Note: the PDK is modified. The flow below ran on IHP SG13G2 with a modified .lib file, in which the cells' delays, pin capacitances and power were randomly rescaled. The results are therefore not those of the original IHP SG13G2. The other PDK files (.lef, .gds, wire RC) are unchanged.

### src/rtl/wom_write_arbiter.sv
// rtl/wom_write_arbiter.sv - two-requester arbiter for the single write port of the 1K x 16 write-only memory
module wom_write_arbiter #(
  parameter int AW        = 10,
  parameter int DW        = 16,
  parameter int MAX_BURST = 4,
  parameter int PRIORITY  = 0
) (
  input  logic          CLK,
  input  logic          HRESETn,
  input  logic          a_valid,
  input  logic [AW-1:0] a_addr,
  input  logic [DW-1:0] a_data,
  output logic          a_ready,
  input  logic          b_valid,
  input  logic [AW-1:0] b_addr,
  input  logic [DW-1:0] b_data,
  output logic          b_ready,
  output logic [AW-1:0] wr_addr,
  output logic [DW-1:0] wr_data,
  output logic          wr_we,
  output logic [1:0]    owner
);

  localparam int            CW       = (MAX_BURST > 1) ? $clog2(MAX_BURST) : 1;
  localparam logic [CW-1:0] CNT_LAST = CW'(MAX_BURST - 1);
  localparam logic          LSP_A    = 1'b0;
  localparam logic          LSP_B    = 1'b1;

  // Encoding doubles as the owner code: 00 idle, 01 A, 10 B.
  typedef enum logic [1:0] {
    IDLE  = 2'b00,
    OWN_A = 2'b01,
    OWN_B = 2'b10
  } state_t;

  state_t        state, state_nx;
  logic [CW-1:0] cnt, cnt_nx;
  logic          lsp, lsp_nx;
  logic          accept_a, accept_b;
  logic          at_limit;

  assign a_ready  = (state == OWN_A);
  assign b_ready  = (state == OWN_B);
  assign owner    = state;
  assign accept_a = a_valid & a_ready;
  assign accept_b = b_valid & b_ready;
  // True when the accept happening now is the owner's MAX_BURST-th in a row.
  assign at_limit = (cnt == CNT_LAST);

  // Ownership state, burst counter and last-served pointer.
  always_ff @(posedge CLK or negedge HRESETn) begin
    if (!HRESETn) begin
      state <= IDLE;
      cnt   <= '0;
      lsp   <= LSP_B;
    end else begin
      state <= state_nx;
      cnt   <= cnt_nx;
      lsp   <= lsp_nx;
    end
  end

  // Next owner: burst limit hands over with no bubble; a dropped valid releases the port.
  always_comb begin
    state_nx = state;
    cnt_nx   = cnt;
    lsp_nx   = lsp;
    case (state)
      IDLE: begin
        if (a_valid && (!b_valid || (PRIORITY != 0) || (lsp == LSP_B))) begin
          state_nx = OWN_A;
        end else if (b_valid) begin
          state_nx = OWN_B;
        end
      end
      OWN_A: begin
        if (a_valid) begin
          if (b_valid && at_limit) begin
            state_nx = OWN_B;
            cnt_nx   = '0;
            lsp_nx   = LSP_A;
          end else if (!at_limit) begin
            cnt_nx = cnt + 1'b1;
          end
        end else begin
          state_nx = b_valid ? OWN_B : IDLE;
          cnt_nx   = '0;
          lsp_nx   = LSP_A;
        end
      end
      OWN_B: begin
        // With fixed priority, a waiting A takes the port back after every B accept.
        if (b_valid) begin
          if (a_valid && (at_limit || (PRIORITY != 0))) begin
            state_nx = OWN_A;
            cnt_nx   = '0;
            lsp_nx   = LSP_B;
          end else if (!at_limit) begin
            cnt_nx = cnt + 1'b1;
          end
        end else begin
          state_nx = a_valid ? OWN_A : IDLE;
          cnt_nx   = '0;
          lsp_nx   = LSP_B;
        end
      end
      default: begin
        state_nx = IDLE;
        cnt_nx   = '0;
      end
    endcase
  end

  // Registered memory write port; address and data hold between writes.
  always_ff @(posedge CLK or negedge HRESETn) begin
    if (!HRESETn) begin
      wr_we   <= 1'b0;
      wr_addr <= '0;
      wr_data <= '0;
    end else if (accept_a) begin
      wr_we   <= 1'b1;
      wr_addr <= a_addr;
      wr_data <= a_data;
    end else if (accept_b) begin
      wr_we   <= 1'b1;
      wr_addr <= b_addr;
      wr_data <= b_data;
    end else begin
      wr_we   <= 1'b0;
    end
  end

endmodule

### config.mk
export PLATFORM = ihp-sg13g2
export DESIGN_NAME = wom_write_arbiter
export DESIGN_NICKNAME = d
export VERILOG_FILES = /design/src/rtl/wom_write_arbiter.sv
export SDC_FILE = /design/constraint.sdc
export NUM_CORES = 1
export LEC_CHECK = 0
export ABC_AREA = 1
export BUFFER_PORTS_ARGS = -buffer_cell sg13g2_buf_2
export CAP_MARGIN = 30
export CORE_MARGIN = 24
export CORE_UTILIZATION = 44
export DETAILED_ROUTE_END_ITERATION = 12
export HOLD_SLACK_MARGIN = 0.1
export LIB_FILES = /design/modified/sg13g2_stdcell_typ_1p20V_25C.lib
export PLACE_DENSITY = 0.74
export SLEW_MARGIN = 5
export SYNTH_ARGS = -nofsm -noshare
export SYNTH_HDL_FRONTEND = slang
export SYNTH_SLANG_ARGS = --single-unit
### constraint.sdc
create_clock -name CLK -period 1 [get_ports CLK]
set_input_delay 0.2 -clock CLK [delete_from_list [all_inputs] [get_ports CLK]]
set_output_delay 0.2 -clock CLK [all_outputs]
set_load 0.02 [all_outputs]
### ihp-sg13g2_excerpts/config.mk
# Excerpt of ihp-sg13g2/config.mk
# A value set with ?= is a default, which the design's own settings replace.
export DONT_USE_CELLS += \
sg13g2_lgcp_1 \
sg13g2_sighold \
sg13g2_slgcp_1 \
sg13g2_dfrbp_2
export IO_PLACER_V ?= Metal2
export IO_PLACER_H ?= Metal3
export CORE_MARGIN ?= 17.5
export PLACE_DENSITY ?= 0.65
export MIN_ROUTING_LAYER    ?= Metal2
export MAX_ROUTING_LAYER    ?= Metal5
### ihp-sg13g2_excerpts/tech.lef
# Excerpt of ihp-sg13g2/lef/sg13g2_tech.lef
LAYER Metal1
  TYPE ROUTING ;
  DIRECTION HORIZONTAL ;
  PITCH 0.42 ;
  WIDTH 0.16 ;
END Metal1
LAYER Metal2
  TYPE ROUTING ;
  DIRECTION VERTICAL ;
  PITCH 0.48 ;
  WIDTH 0.20 ;
END Metal2
LAYER Metal3
  TYPE ROUTING ;
  DIRECTION HORIZONTAL ;
  PITCH 0.42 ;
  WIDTH 0.20 ;
END Metal3
LAYER Metal4
  TYPE ROUTING ;
  DIRECTION VERTICAL ;
  PITCH 0.48 ;
  WIDTH 0.20 ;
END Metal4
LAYER Metal5
  TYPE ROUTING ;
  DIRECTION HORIZONTAL ;
  PITCH 0.42 ;
  WIDTH 0.20 ;
END Metal5
# Excerpt of ihp-sg13g2/lef/sg13g2_stdcell.lef
SITE CoreSite
  CLASS CORE ;
  SIZE 0.48 BY 3.78 ;
END CoreSite
### ihp-sg13g2_excerpts/setRC.tcl
# Excerpt of ihp-sg13g2/setRC.tcl
# kohm/um and pF/um, for estimates until the routed wires are extracted.
set_layer_rc -layer Metal2 -resistance 2.53519E-03 -capacitance 1.69121E-04
set_layer_rc -layer Metal3 -resistance 1.54329E-03 -capacitance 1.82832E-04
set_layer_rc -layer Metal4 -resistance 6.31424E-04 -capacitance 1.66454E-04
set_layer_rc -layer Metal5 -resistance 6.84051E-04 -capacitance 8.57431E-05
set_wire_rc -signal -resistance 2.07259E-03 -capacitance 1.73072E-04
set_wire_rc -clock -resistance 2.48603E-03 -capacitance 1.44812E-04
### ihp-sg13g2_excerpts/modified/cells.lib
/* Modified .lib (not the original IHP SG13G2 values) */
/* Excerpt of the modified library that the flow read. It holds, for a selection of cell families,
   the type with the most total area after synthesis (run 1). It also covers part of the worst setup
   path after layout (run 1). Some of that path's arcs have their delay table, with only the index
   points near the path's slews and loads. The other tables are samples, cut to their first index
   points. Other cells, attributes and tables are omitted. */
/* /design/modified/sg13g2_stdcell_typ_1p20V_25C.lib (modified) */
library (sg13g2_stdcell_typ_1p20V_25C) {
  delay_model : table_lookup;
  capacitive_load_unit (1,pf);
  leakage_power_unit : "1pW";
  time_unit : "1ns";
  voltage_unit : "1V";
  nom_voltage : 1.2;
  power_lut_template (POWER_7x7ds1) {
    variable_1 : input_transition_time;
    variable_2 : total_output_net_capacitance;
  }
  lu_table_template (TIMING_DELAY_7x7ds1) {
    variable_1 : input_net_transition;
    variable_2 : total_output_net_capacitance;
  }
  power_lut_template (passive_POWER_7x1ds1) {
    variable_1 : input_transition_time;
  }
  cell (sg13g2_a21oi_1) {
    area : 9.072;
    cell_leakage_power : 178.584;
    pin (Y) {
      direction : "output";
      function : "!((A1*A2)+B1)";
      timing () {
        related_pin : "A1";
        timing_sense : negative_unate;
        timing_type : combinational;
        cell_rise (TIMING_DELAY_7x7ds1) {
          index_1 ("0.0186, 0.0966, 0.174");
          index_2 ("0.001, 0.0234");
          values ( \
            "0.064267, 0.244823", \
            "0.0995275, 0.289292", \
            "0.118829, 0.326679" \
          );
        }
      }
    }
    pin (A1) {
      direction : "input";
      capacitance : 0.00310434;
      rise_capacitance : 0.0030755;
      fall_capacitance : 0.00313318;
    }
    pin (A2) {
      direction : "input";
      capacitance : 0.00314097;
      rise_capacitance : 0.00318869;
      fall_capacitance : 0.00309325;
    }
    pin (B1) {
      direction : "input";
      capacitance : 0.00296464;
      rise_capacitance : 0.00303726;
      fall_capacitance : 0.00289202;
    }
  }
  cell (sg13g2_buf_16) {
    area : 45.36;
    cell_leakage_power : 2355.16;
    pin (X) {
      direction : "output";
      function : "A";
    }
    pin (A) {
      direction : "input";
      capacitance : 0.0177319;
      rise_capacitance : 0.0180292;
      fall_capacitance : 0.0174346;
    }
  }
  cell (sg13g2_buf_8) {
    area : 23.5872;
    pin (X) {
      direction : "output";
      function : "A";
      timing () {
        related_pin : "A";
        timing_sense : positive_unate;
        timing_type : combinational;
        cell_rise (TIMING_DELAY_7x7ds1) {
          index_1 ("0.0186, 0.0966");
          index_2 ("0.001, 0.1872");
          values ( \
            "0.0771012, 0.177621", \
            "0.129276, 0.231419" \
          );
        }
        cell_fall (TIMING_DELAY_7x7ds1) {
          index_1 ("0.0186, 0.0966");
          index_2 ("0.001, 0.1872");
          values ( \
            "0.0869963, 0.177446", \
            "0.138273, 0.230392" \
          );
        }
      }
    }
    pin (A) {
      direction : "input";
      capacitance : 0.00890841;
      rise_capacitance : 0.0090572;
      fall_capacitance : 0.00875963;
    }
  }
  cell (sg13g2_dfrbpq_1) {
    area : 48.9888;
    cell_leakage_power : 484.99;
    pin (Q) {
      direction : "output";
      function : "IQ";
    }
    pin (CLK) {
      direction : "input";
      capacitance : 0.00274198;
      rise_capacitance : 0.00293966;
      fall_capacitance : 0.00251136;
      internal_power () {
        rise_power (passive_POWER_7x1ds1) {
          index_1 ("0.0186, 0.0966, 0.174");
          values ( \
            "0.0119305, 0.0115133, 0.0115419" \
          );
        }
      }
    }
    pin (D) {
      direction : "input";
      capacitance : 0.00140542;
      rise_capacitance : 0.00139543;
      fall_capacitance : 0.00141542;
    }
    pin (RESET_B) {
      direction : "input";
      capacitance : 0.00503579;
      rise_capacitance : 0.00504562;
      fall_capacitance : 0.0050276;
    }
    ff (IQ,IQN) {
      clear : "RESET_B'";
      clocked_on : "CLK";
      next_state : "D";
    }
  }
  cell (sg13g2_dfrbpq_2) {
    area : 50.8032;
    pin (Q) {
      direction : "output";
      function : "IQ";
      timing () {
        related_pin : "CLK";
        timing_sense : non_unate;
        timing_type : rising_edge;
        cell_fall (TIMING_DELAY_7x7ds1) {
          index_1 ("0.0186, 0.0966");
          index_2 ("0.001, 0.0468");
          values ( \
            "0.16346, 0.224586", \
            "0.200286, 0.261341" \
          );
        }
      }
    }
    pin (CLK) {
      direction : "input";
      capacitance : 0.00275127;
      rise_capacitance : 0.00294928;
      fall_capacitance : 0.00252025;
    }
    pin (D) {
      direction : "input";
      capacitance : 0.00140905;
      rise_capacitance : 0.0013992;
      fall_capacitance : 0.00141891;
    }
    pin (RESET_B) {
      direction : "input";
      capacitance : 0.00507941;
      rise_capacitance : 0.00508967;
      fall_capacitance : 0.00507087;
    }
    ff (IQ,IQN) {
      clear : "RESET_B'";
      clocked_on : "CLK";
      next_state : "D";
    }
  }
  cell (sg13g2_inv_1) {
    area : 5.4432;
    cell_leakage_power : 98.915;
    pin (Y) {
      direction : "output";
      function : "!(A)";
      timing () {
        related_pin : "A";
        timing_sense : negative_unate;
        timing_type : combinational;
        cell_rise (TIMING_DELAY_7x7ds1) {
          index_1 ("0.0186, 0.0966, 0.174");
          index_2 ("0.001, 0.0234");
          values ( \
            "0.0250889, 0.103574", \
            "0.0485967, 0.155402", \
            "0.0603403, 0.196457" \
          );
        }
      }
    }
    pin (A) {
      direction : "input";
      capacitance : 0.00312552;
      rise_capacitance : 0.00318193;
      fall_capacitance : 0.00306912;
    }
  }
  cell (sg13g2_nand2_1) {
    area : 7.2576;
    cell_leakage_power : 99.9321;
    pin (Y) {
      direction : "output";
      function : "!(A*B)";
      timing () {
        related_pin : "A";
        timing_sense : negative_unate;
        timing_type : combinational;
        cell_rise (TIMING_DELAY_7x7ds1) {
          index_1 ("0.0186, 0.0966, 0.174");
          index_2 ("0.001, 0.0234, 0.039");
          values ( \
            "0.0188559, 0.072094, 0.10798", \
            "0.0362756, 0.107496, 0.144662", \
            "0.0449688, 0.135546, 0.17715" \
          );
        }
      }
      internal_power () {
        related_pin : "B";
        rise_power (POWER_7x7ds1) {
          index_1 ("0.0186, 0.0966");
          index_2 ("0.001, 0.0234");
          values ( \
            "0.00205242, 0.00220766", \
            "0.00189191, 0.00206443" \
          );
        }
      }
    }
    pin (A) {
      direction : "input";
      capacitance : 0.00317452;
      rise_capacitance : 0.0032204;
      fall_capacitance : 0.00312864;
    }
    pin (B) {
      direction : "input";
      capacitance : 0.00327593;
      rise_capacitance : 0.00340563;
      fall_capacitance : 0.00314622;
    }
  }
  cell (sg13g2_nor2_2) {
    area : 10.8864;
    pin (Y) {
      direction : "output";
      function : "!(A+B)";
      timing () {
        related_pin : "B";
        timing_sense : negative_unate;
        timing_type : combinational;
        cell_rise (TIMING_DELAY_7x7ds1) {
          index_1 ("0.0186, 0.0966, 0.174");
          index_2 ("0.001, 0.0234");
          values ( \
            "0.028576, 0.0913718", \
            "0.0474581, 0.122583", \
            "0.0571743, 0.148684" \
          );
        }
      }
    }
    pin (A) {
      direction : "input";
      capacitance : 0.00626759;
      rise_capacitance : 0.00621821;
      fall_capacitance : 0.00631696;
    }
    pin (B) {
      direction : "input";
      capacitance : 0.00605267;
      rise_capacitance : 0.00621121;
      fall_capacitance : 0.00589411;
    }
  }
  cell (sg13g2_nor2b_1) {
    area : 9.072;
    cell_leakage_power : 191.479;
    pin (Y) {
      direction : "output";
      function : "!(A+!B_N)";
      internal_power () {
        related_pin : "B_N";
        rise_power (POWER_7x7ds1) {
          index_1 ("0.0186, 0.0966, 0.174");
          index_2 ("0.001, 0.0234");
          values ( \
            "0.00480242, 0.00498652", \
            "0.00469276, 0.00492841", \
            "0.00465606, 0.00487249" \
          );
        }
      }
    }
    pin (A) {
      direction : "input";
      capacitance : 0.00315736;
      rise_capacitance : 0.00323717;
      fall_capacitance : 0.00307755;
    }
    pin (B_N) {
      direction : "input";
      capacitance : 0.0024472;
      rise_capacitance : 0.00247982;
      fall_capacitance : 0.0024146;
    }
  }
}
The following results are with the modified .lib, not the original.
# Word-level counts from Yosys, hierarchy flattened
# Index checks and enable logic that the tools add are counted.
# classes
add_sub_neg	1
multipliers	0
div	0
order_cmp	0
n_eq_ne	6
shifts	0
n_mux	26
bitwise_logic	2
reduce_logical	10
# op_table
operator	n
$mux 16	2
$mux 2	12
$mux 10	2
$pmux 2 s3	2
$mux 1	7
$ne 3x2->1 const B	2
$reduce_and 3->1	2
$eq 2x2->1 const B	2
$reduce_bool 2->1	2
$logic_and 1x1->1	3
$ne 3x3->1 const B	1
$add 2x1->2 const B	1
$and 1x1->1	2
$eq 2x1->1 const B	1
$logic_not 2->1	1
$pmux 1 s2	1
$logic_not 1->1	1
$logic_or 1x1->1	1
# word_totals
regBits	32
latchBits	0
ram_bits	0
romBits	0
input_bits	56
output_inout_bits	31
elab_cells	51
memories	0

# Logic depth before layout (Yosys ltp)
# Gate-level depths: netlist (run 1).
# depth
ltp_word	5
ltp_mapped	9
mapped_depth_nobuf	7

# Worst setup path after synthesis (run 1)
# No wires, ideal clock.
# synth_path
kind	register to register
start	reg state[0], in the netlist owner[0]
end	reg wr_data[10]
setup_ns	0.115
t_arrival_ns	0.933
path_slack_ns	-0.047
path_stages_with_launch	8
n_path_buf	3
period_less_slack_ns	1.047
cell_sequence	dfrbpq_1 nand3_1 buf_8 nand2_2 buf_16 buf_16 nand3_1 nor2b_1
# synth_via
elab_chain_cells	3
# synth_lines
element	line	source
start: declaration	36	state_t state, state_nx;
start signal: assignment	57	state <= state_nx;
$eq 2x1->1 or $eq 2x2->1 (tied branches)	42, 43	
$and 1x1->1 (on tied branches)	45, 46	
$mux 16 or $reduce_bool 2->1 (tied branches)	--	
end signal: assignment	123	wr_data <= a_data;
end signal: assignment	127	wr_data <= b_data;
end: declaration	19	output logic [DW-1:0] wr_data,
# Several ways; a longest one is shown, not always the timed one.
# A chain may end at the register's enable or synchronous reset.

# Worst setup path after layout (run 1)
# layout_path
start	reg state[0], in the netlist owner[0]
end	out b_ready
# layout_via
elab_chain_cells	1
# layout_lines
element	line	source
$eq 2x2->1	43	assign b_ready = (state == OWN_B);
end: declaration	17	output logic b_ready,
# Every way passes these cells.

# Cells and area after synthesis (run 1), for the excerpt's cell types
# synth_cell_usage
cell_type	n	total_area_um2
dfrbpq_1	32	1567.6
nand2_1	71	515.3
nor2b_1	26	235.9
buf_16	4	181.4
buf_8	3	70.8
inv_1	5	27.2
nor2_2	1	10.9
a21oi_1	1	9.1
types not in the excerpt (9)	74	626.0
all cells	217	3244.1

# Worst setup path after layout (run 1), arc by arc
# Extracted parasitics: loads include the wires, and delays are computed at the effective capacitance, not at the whole load.
# layout_path_start
kind	register to output
launch_clk_at_ns	0.3238
# layout_path_arcs
cell_type	pins	edge_in_out	input_wire_delay_ns	input_slew_ns	load_cap_pF	cell_delay_ns
dfrbpq_2	CLK->Q	rise->fall	0.0000	0.0531	0.0275	0.2148
buf_8	A->X	fall->fall	0.0004	0.0535	0.0194	0.1189
nor2_2	B->Y	fall->rise	0.0002	0.0328	0.0194	0.0853
buf_8	A->X	rise->rise	0.0002	0.0885	0.0228	0.1357
# layout_capture
t_arrival_ns	0.8796
t_required_ns	0.8000
path_slack_ns	-0.0796

The following results are with the modified .lib, not the original.
==> flow_summary_export.csv, run 1 <==
group,metric,value,unit
timing,rsz0062_at_grt,"yes",
power,p_per_area,1340,nW/um^2
timing,finalWorstSetupSlack,-0.0796,ns
clock_network,clk_path_buf_depth,2,
status,outcome,"finished with violations",
floorplan,io_pins,87,
hold_path,hp-class,"in -> reg",
power,p_clk_share,10.5,%
clock_network,cts_tree,"done",
worst_setup_path,crit_arrival,0.88,ns
floorplan,initial_core_util,45.7,%
floorplan,die_w,134,um
timing,finalHoldViolCount,0,
clock_network,cts_buffers,9,
placement,place.port_buffers,86,
worst_setup_path,required,0.80,ns
global_routing,grt_max_degree,9,
timing,drv_fanout,0,
floorplan,die_y,134,um
drt,postRouteAntennaNets,0,
global_routing,grt_pass1_wl,11800,um
timing,worst_pin_slew,0.217,ns
logic_synthesis,yosys.cell_types.count,17,
timing,period_minus_slack,1.08,ns
layout,final_cell_count_no_fill,355,
floorplan,rows,22,
worst_setup_path,critPathKind,"reg -> out",
worst_setup_path,worst_setup_path_end_kind,"primary output",
floorplan,n_tap_cell,0,
floorplan,design.core.area,7110,um^2
status,violations,"negative setup slack",
logic_synthesis,netlist_area,3240,um^2
timing,fin_crit_sh,108,%
logic_synthesis,seq_area_frac_synth,48.3,%
logic_synthesis,synthCells,217,
clock_network,htree_levels,3,
placement,dp_cells,325,
logic_synthesis,syn-num-nets,273,
drt,via_per_inst,5.00,
power,p_leak,0.237,uW
power,switchingPower,1920,uW
layout,drive_above_1_share,41.7,%
global_routing,antenna_found_initial,0,
timing,finalSetupViolations,22,
layout,fin_nets,407,
drt,drc,0,
power,internal-power,4420,uW
logic_synthesis,syn_area_per_cell,14.9,um^2
clock_network,clkTransAtPathRegs,0.06,ns
global_routing,groute.usage.overall,6.16,%
timing,setup_tns,-0.372,ns
job,cap_violations,0,
floorplan,dieArea,17900,um^2
timing,slew_headroom,91.4,%
power,sw_frac_of_total,30.3,%
global_routing,grt_pass1_vias,1816,
power,ir_drop,0.0222,V
drt,drtIter0Drc,99,
worst_setup_path,crit_path_start_kind,"flip-flop",
timing,timing.fmax,0.926,GHz
drt,vias,1775,
placement,gp_congestion,0.560,
logic_synthesis,ys_seq_elements,32,
logic_synthesis,yosysWarnings,1,
layout,fillers,375,
layout,diodes,0,
worst_setup_path,worstPathMaxFanout,4,
clock_network,cts.sinks,32,
clock_network,clkLatencyLatePin,0.33,ns
power,power_frac_comb,42.5,%
drt,wl,8130,um
clock_network,root_buffer,"buf_4",
global_routing,overflow,0,
power,p_seq_share,47.0,%
placement,place_hpwl,6400,um
layout,syn_to_final_growth,45.3,%
drt,firstDrtPassIters,4,
timing,report.final.slew_viol_count,0,
drt,avgRoutedWirePerCell,22.9,um
timing,fin_skew,0.00933,ns
[final timing paths]
kind / startpoint / to / slack [ns] / cells after the start
hold / removal: a_data[2] / wr_data[2]$_DFFE_PN0P_ / 0.12 / 4
setup reg to reg: owner[1]$_DFFE_PN0P_ / wr_data[5]$_DFFE_PN0P_ / -0.04 / 7
hold reg to reg: lsp$_DFFE_PN1P_ / lsp$_DFFE_PN1P_ / 0.29 / 2
setup / recovery: owner[0]$_DFFE_PN0P_ / b_ready / -0.08 / 3
max in group asynchronous: HRESETn / lsp$_DFFE_PN1P_ / 0.52 / 2
min in group asynchronous: HRESETn / wr_addr[8]$_DFFE_PN0P_ / 0.18 / 1
[critical path, cell delays in order (launching register included)]
cell and delay, ns:
dfrbpq_2 0.21, buf_8 0.12, nor2_2 0.09, buf_8 0.14
[cells in the final DEF, fill, tap and decap left out]
cell / count
nor2b_1: 25
inv_1: 4
buf_16: 1
dfrbpq_1: 30
buf_8: 18
nor2_1: 26
buf_2: 88
nor2_2: 2
nand3_1: 33
dfrbpq_2: 2
buf_1: 29
a21oi_1: 1
nand2_1: 53
nor2b_2: 1
inv_4: 3
nand2b_1: 4
nand2_2: 21
dlygate4sd3_1: 1
nand4_1: 1
buf_4: 12
[area by class of cell]
class,count,area (um^2),share of cell area [%]
Sequential cell,32,1570,33.3
Clock buffer,15,174,3.70
Inverter,7,54.4,1.15
Multi-Input combinational cell,167,1420,30.1
Timing Repair Buffer,134,1500,31.7
[layer usage]
layer | global-route usage [%] | up-vias | wire length (um)
Metal1 | - | 979 | -
Metal2 | 15.1 | 771 | 4320
Metal3 | 9.93 | 25 | 3580
Metal4 | 0.182 | 0 | 227
Metal5 | 0 | - | 0
[what timing repair did]
action / 4_1_cts / 5_1_grt
cloned: 0 / 0
pin swaps: 2 / 11
endpoints found under the setup margin: 7 / 35
gates resized for setup: 14 / 26
endpoints found under the hold margin: 0 / 1
setup buffers: 7 / 9
hold buffers: 0 / 1
[power by group through the flow]
| stage | logic [uW] | registers, uW | clock network (uW) |
|---|---|---|---|
| final | 2690 | 2980 | 662 |
| after global placement | 2280 | 2990 | 0 |
| after detailed placement | 2320 | 3000 | 0 |
| after CTS | 2500 | 2980 | 680 |
| after floorplan | 1240 | 3290 | 0 |
| after global routing | 2960 | 3040 | 738 |
[cell usage after synthesis]
cell type / n / area [um^2]
buf_2: 2 / 18.1
nand4_1: 1 / 10.9
inv_4: 1 / 10.9
nor2_2: 1 / 10.9
inv_2: 1 / 7.26
nand2b_1: 4 / 36.3
inv_1: 5 / 27.2
buf_1: 2 / 14.5
a21oi_1: 1 / 9.07
buf_8: 3 / 70.8
dfrbpq_1: 32 / 1570
nor2_1: 27 / 196
buf_16: 4 / 181
nand2_1: 71 / 515
nand3_1: 33 / 299
nand2_2: 3 / 32.7
nor2b_1: 26 / 236
[stage by stage]
stage / worst slack, ns / power, uW / hold WS [ns] / util [%] / instance area [um^2]
after global placement: -0.0546 / 5270 / 0.270 / 58.9 / 4180
after detailed placement: -0.0762 / 5320 / 0.274 / 58.9 / 4180
after CTS: -0.0658 / 6160 / 0.107 / 63.4 / 4510
after global routing: -0.151 / 6740 / 0.100 / 66.3 / 4710
after floorplan: 0.0115 / 4530 / 0.249 / - / 3250
final: -0.0796 / 6330 / 0.121 / 66.3 / 4710
[state kept, by name (all words and copies together) (netlist names)]
name / cells
lsp: 1
wr_data: 16
wr_addr: 10
wr_we: 1
owner: 2
cnt: 2
[kinds of logic (layout without fill, tap and decap cells)]
kind of cell           count (synthesis)  after routing  synth area share, %
and+or+nand+nor                      166            166                 41.2
DFF                                   32             32                 48.3
AOI/OAI and AO/OA                      1              1                0.280
buffers and inverters                 18            156                 10.2
(Power assumes the default switching activity.)
==> inputs of run 2 (changes only) <==
- ABC_AREA: 1 -> 0
- PLACE_DENSITY: 0.74 -> 0.75
- RECOVER_POWER: unset -> 25
The following results are with the modified .lib, not the original.
==> run 2 against run 1 <==
The flow still finishes with violations (negative setup slack). Flip-flop and latch count unchanged. Global-route usage down 0.41 points. Fmax shrank 7.8%. Design area decreased by 5.8%. Critical path type is now reg -> reg. Power fell by 19%. Count of clock-buffer cells in the layout increased by 1.
==> flow_summary_export.csv, run 2 <==
group,metric,value,unit
status,outcome,"finished with violations",
status,violations,"negative setup slack",
drt,via_per_inst,5.17,
timing,setup_tns,-3.21,ns
placement,place_hpwl,6040,um
drt,postRouteAntennaNets,0,
global_routing,overflow,0,
logic_synthesis,netlist_area,3200,um^2
floorplan,initial_core_util,47.5,%
drt,wl,7420,um
timing,fin_crit_sh,117,%
drt,firstDrtPassIters,4,
worst_setup_path,crit_slowest_cell,"dfrbpq_2",
worst_setup_path,required,1.21,ns
timing,finalWorstSetupSlack,-0.171,ns
layout,fin_nets,314,
worst_setup_path,crit_path_start_kind,"flip-flop",
layout,final_common_cell,"buf_2",
global_routing,groute.usage.overall,5.75,%
logic_synthesis,seq_area_frac_synth,49.0,%
global_routing,grt_pass1_wl,10900,um
timing,slew_headroom,86.8,%
global_routing,gr-max-usage-layer,"Metal2",
global_routing,grt_max_degree,9,
logic_synthesis,syn-num-nets,190,
worst_setup_path,cp_top_family,"multiplexers",
worst_setup_path,r2r-end,"wr_data[4]$_DFFE_PN0P_",
logic_synthesis,synthCells,134,
logic_synthesis,synth_xor_area_share,0,%
clock_network,root_buffer,"buf_4",
placement,gp_congestion,0.574,
global_routing,metal3_usage,9.94,%
floorplan,n_tap_cell,0,
worst_setup_path,setup.worst_path.end,"wr_data[4]$_DFFE_PN0P_",
worst_setup_path,crit_arrival,1.38,ns
layout,stdcell_area,4440,um^2
placement,dp_cells,239,
clock_network,clkTransAtPathRegs,0.06,ns
worst_setup_path,cpMostUsedCell,"mux2_1",
timing,worst_pin_slew,0.332,ns
timing,drv_fanout,0,
global_routing,use_metal2,13.4,%
worst_setup_path,critPathKind,"reg -> reg",
layout,largest_register_ff_count,16,
clock_network,htree_levels,3,
layout,fin_util,65.9,%
logic_synthesis,yosysWarnings,1,
logic_synthesis,synth.top_cell.area_share,49.0,%
timing,report.final.slew_viol_count,0,
floorplan,die_y,133,um
layout,largestRegisters,"wr_data x16, wr_addr x10",
placement,placed_area,4020,um^2
logic_synthesis,synth_area_leader_cell,"dfrbpq_1",
clock_network,postCtsHoldBufs,0,
worst_setup_path,worstReg2RegStart,"owner[0]$_DFFE_PN0P_",
clock_network,clkLatencyLatePin,0.33,ns
worst_setup_path,path_cells,"nor2b_2 -> nand2_2 -> buf_8 -> buf_16 -> mux2_1 -> mux2_1",
logic_synthesis,yosys.cell_count.top_type,"mux2_1",
logic_synthesis,yosys.cell_types.count,20,
placement,place.port_buffers,86,
clock_network,clk_path_buf_depth,2,
worst_setup_path,critical_path_buf_inv_count,2,
logic_synthesis,synth_comb_area_leader,"multiplexers",
timing,timing.fmax,0.854,GHz
global_routing,antenna_found_initial,0,
drt,drtIter0Drc,101,
worst_setup_path,worst_setup_path_end_kind,"flip-flop",
logic_synthesis,ys_top_cells_by_area,"dfrbpq_1 (49%), mux2_1 (29%), buf_16 (8.5%), o21ai_1 (2.0%), buf_8 (1.5%)",
global_routing,gr-usage-metal4,0,%
drt,avgRoutedWirePerCell,28.2,um
logic_synthesis,synth_flop_cell,"dfrbpq_1",
power,power,5160,uW
clock_network,cts_buffers,9,
timing,rsz0062_at_grt,"yes",
global_routing,grt_pass1_vias,1571,
floorplan,die_w,133,um
clock_network,cts_tree,"done",
logic_synthesis,synthMuxAreaShare,29.5,%
layout,diodes,0,
timing,period_minus_slack,1.17,ns
drt,vias,1359,
clock_network,cts.sinks,32,
floorplan,io_pins,87,
layout,syn_to_final_growth,38.8,%
layout,drive_above_1_share,46.0,%
worst_setup_path,worstPathMaxFanout,8,
timing,finalHoldViolCount,0,
worst_setup_path,reg2reg_depth,6,
hold_path,hp-class,"in -> async",
layout,regMostFlops,"wr_data",
floorplan,design.core.area,6740,um^2
worst_setup_path,slowest_delay,0.20,ns
worst_setup_path,reg2reg_slack,-0.17,ns
timing,fin_skew,0.00388,ns
floorplan,dieArea,17800,um^2
power,p_per_area,1160,nW/um^2
power,p_leak,0.222,uW
worst_setup_path,path_depth,6,
layout,final_cell_mix,"buf_2 (85), mux2_1 (52), dfrbpq_1 (30), buf_1 (29), buf_8 (12)",
timing,finalSetupViolations,30,
floorplan,rows,21,
logic_synthesis,ys_top_cells_by_count,"mux2_1 (52), dfrbpq_1 (32), o21ai_1 (7)",
logic_synthesis,syn_area_per_cell,23.9,um^2
layout,final_cell_count_no_fill,263,
power,ir_drop,0.00833,V
logic_synthesis,synth_simple_gate_area_share,5.61,%
job,cap_violations,0,
drt,drc,0,
logic_synthesis,ys_seq_elements,32,
logic_synthesis,synth_compound_area_share,4.87,%
worst_setup_path,cp-startpoint,"owner[0]$_DFFE_PN0P_",
==> run 2: layout make-up <==
cell class | count | area (um^2)
fillers | 336 | 2300
flip-flops and latches | 32 | 1570
multi-input cells | 88 | 1310
clock buffers | 16 | 181
repair buffers | 122 | 1350
inverters | 5 | 29.0
==> run 2: worst min-delay path by stage <==
| stage | from | endpoint | slack, ns | depth (start not counted) |
|---|---|---|---|---|
| floorplan | HRESETn | cnt[0]$_DFFE_PN0N_ | 0.30 | 0 |
| global placement | lsp$_DFFE_PN1P_ | lsp$_DFFE_PN1P_ | 0.33 | 2 |
| detailed placement | lsp$_DFFE_PN1P_ | lsp$_DFFE_PN1P_ | 0.34 | 2 |
| CTS | HRESETn | wr_data[10]$_DFFE_PN0P_ | 0.15 | 1 |
| global route | HRESETn | wr_data[10]$_DFFE_PN0P_ | 0.23 | 1 |
| finish | HRESETn | wr_data[10]$_DFFE_PN0P_ | 0.23 | 1 |
==> run 2: power by group <==
group | total [uW] | switching [uW] | internal [uW]
Combinational | 1660 | 771 | 884
Clock | 669 | 312 | 356
Sequential | 2840 | 199 | 2640
Total | 5160 | 1280 | 3880
==> run 2: layer usage <==
| layer | up-vias | wire length (um) |
|---|---|---|
| Metal5 | - | 0 |
| Metal4 | 0 | 73 |
| Metal3 | 12 | 3500 |
| Metal2 | 591 | 3850 |
| Metal1 | 756 | - |
==> run 2: worst reg2reg max path, stage by stage, from the launching register on <==
cell      delay (ns)
dfrbpq_2        0.20
nor2b_2         0.11
nand2_2         0.09
buf_8           0.16
buf_16          0.12
mux2_1          0.19
mux2_1          0.18
==> run 2: cell families (layout without fill, tap and decap cells) <==
| kind of cell | after synthesis | after routing |
|---|---|---|
| buffers and inverters | 14 | 143 |
| multiplexers | 52 | 52 |
| AND/OR/NAND/NOR | 20 | 20 |
| AO/OA/AOI/OAI | 16 | 16 |
| flip-flops | 32 | 32 |
==> run 2: timing repair <==
action                     4_1_cts  5_1_grt
gates resized for setup         13       17
setup endpoints to repair       35       35
setup buffers                    7        5
pin swaps                        2        4
==> run 2: per-stage QoR <==
stage | worst slack, ns | hold slack [ns]
after floorplan | -0.317 | 0.295
after global placement | -0.157 | 0.332
after detailed placement | -0.211 | 0.343
after CTS | -0.176 | 0.150
after global routing | -0.246 | 0.230
final | -0.171 | 0.232
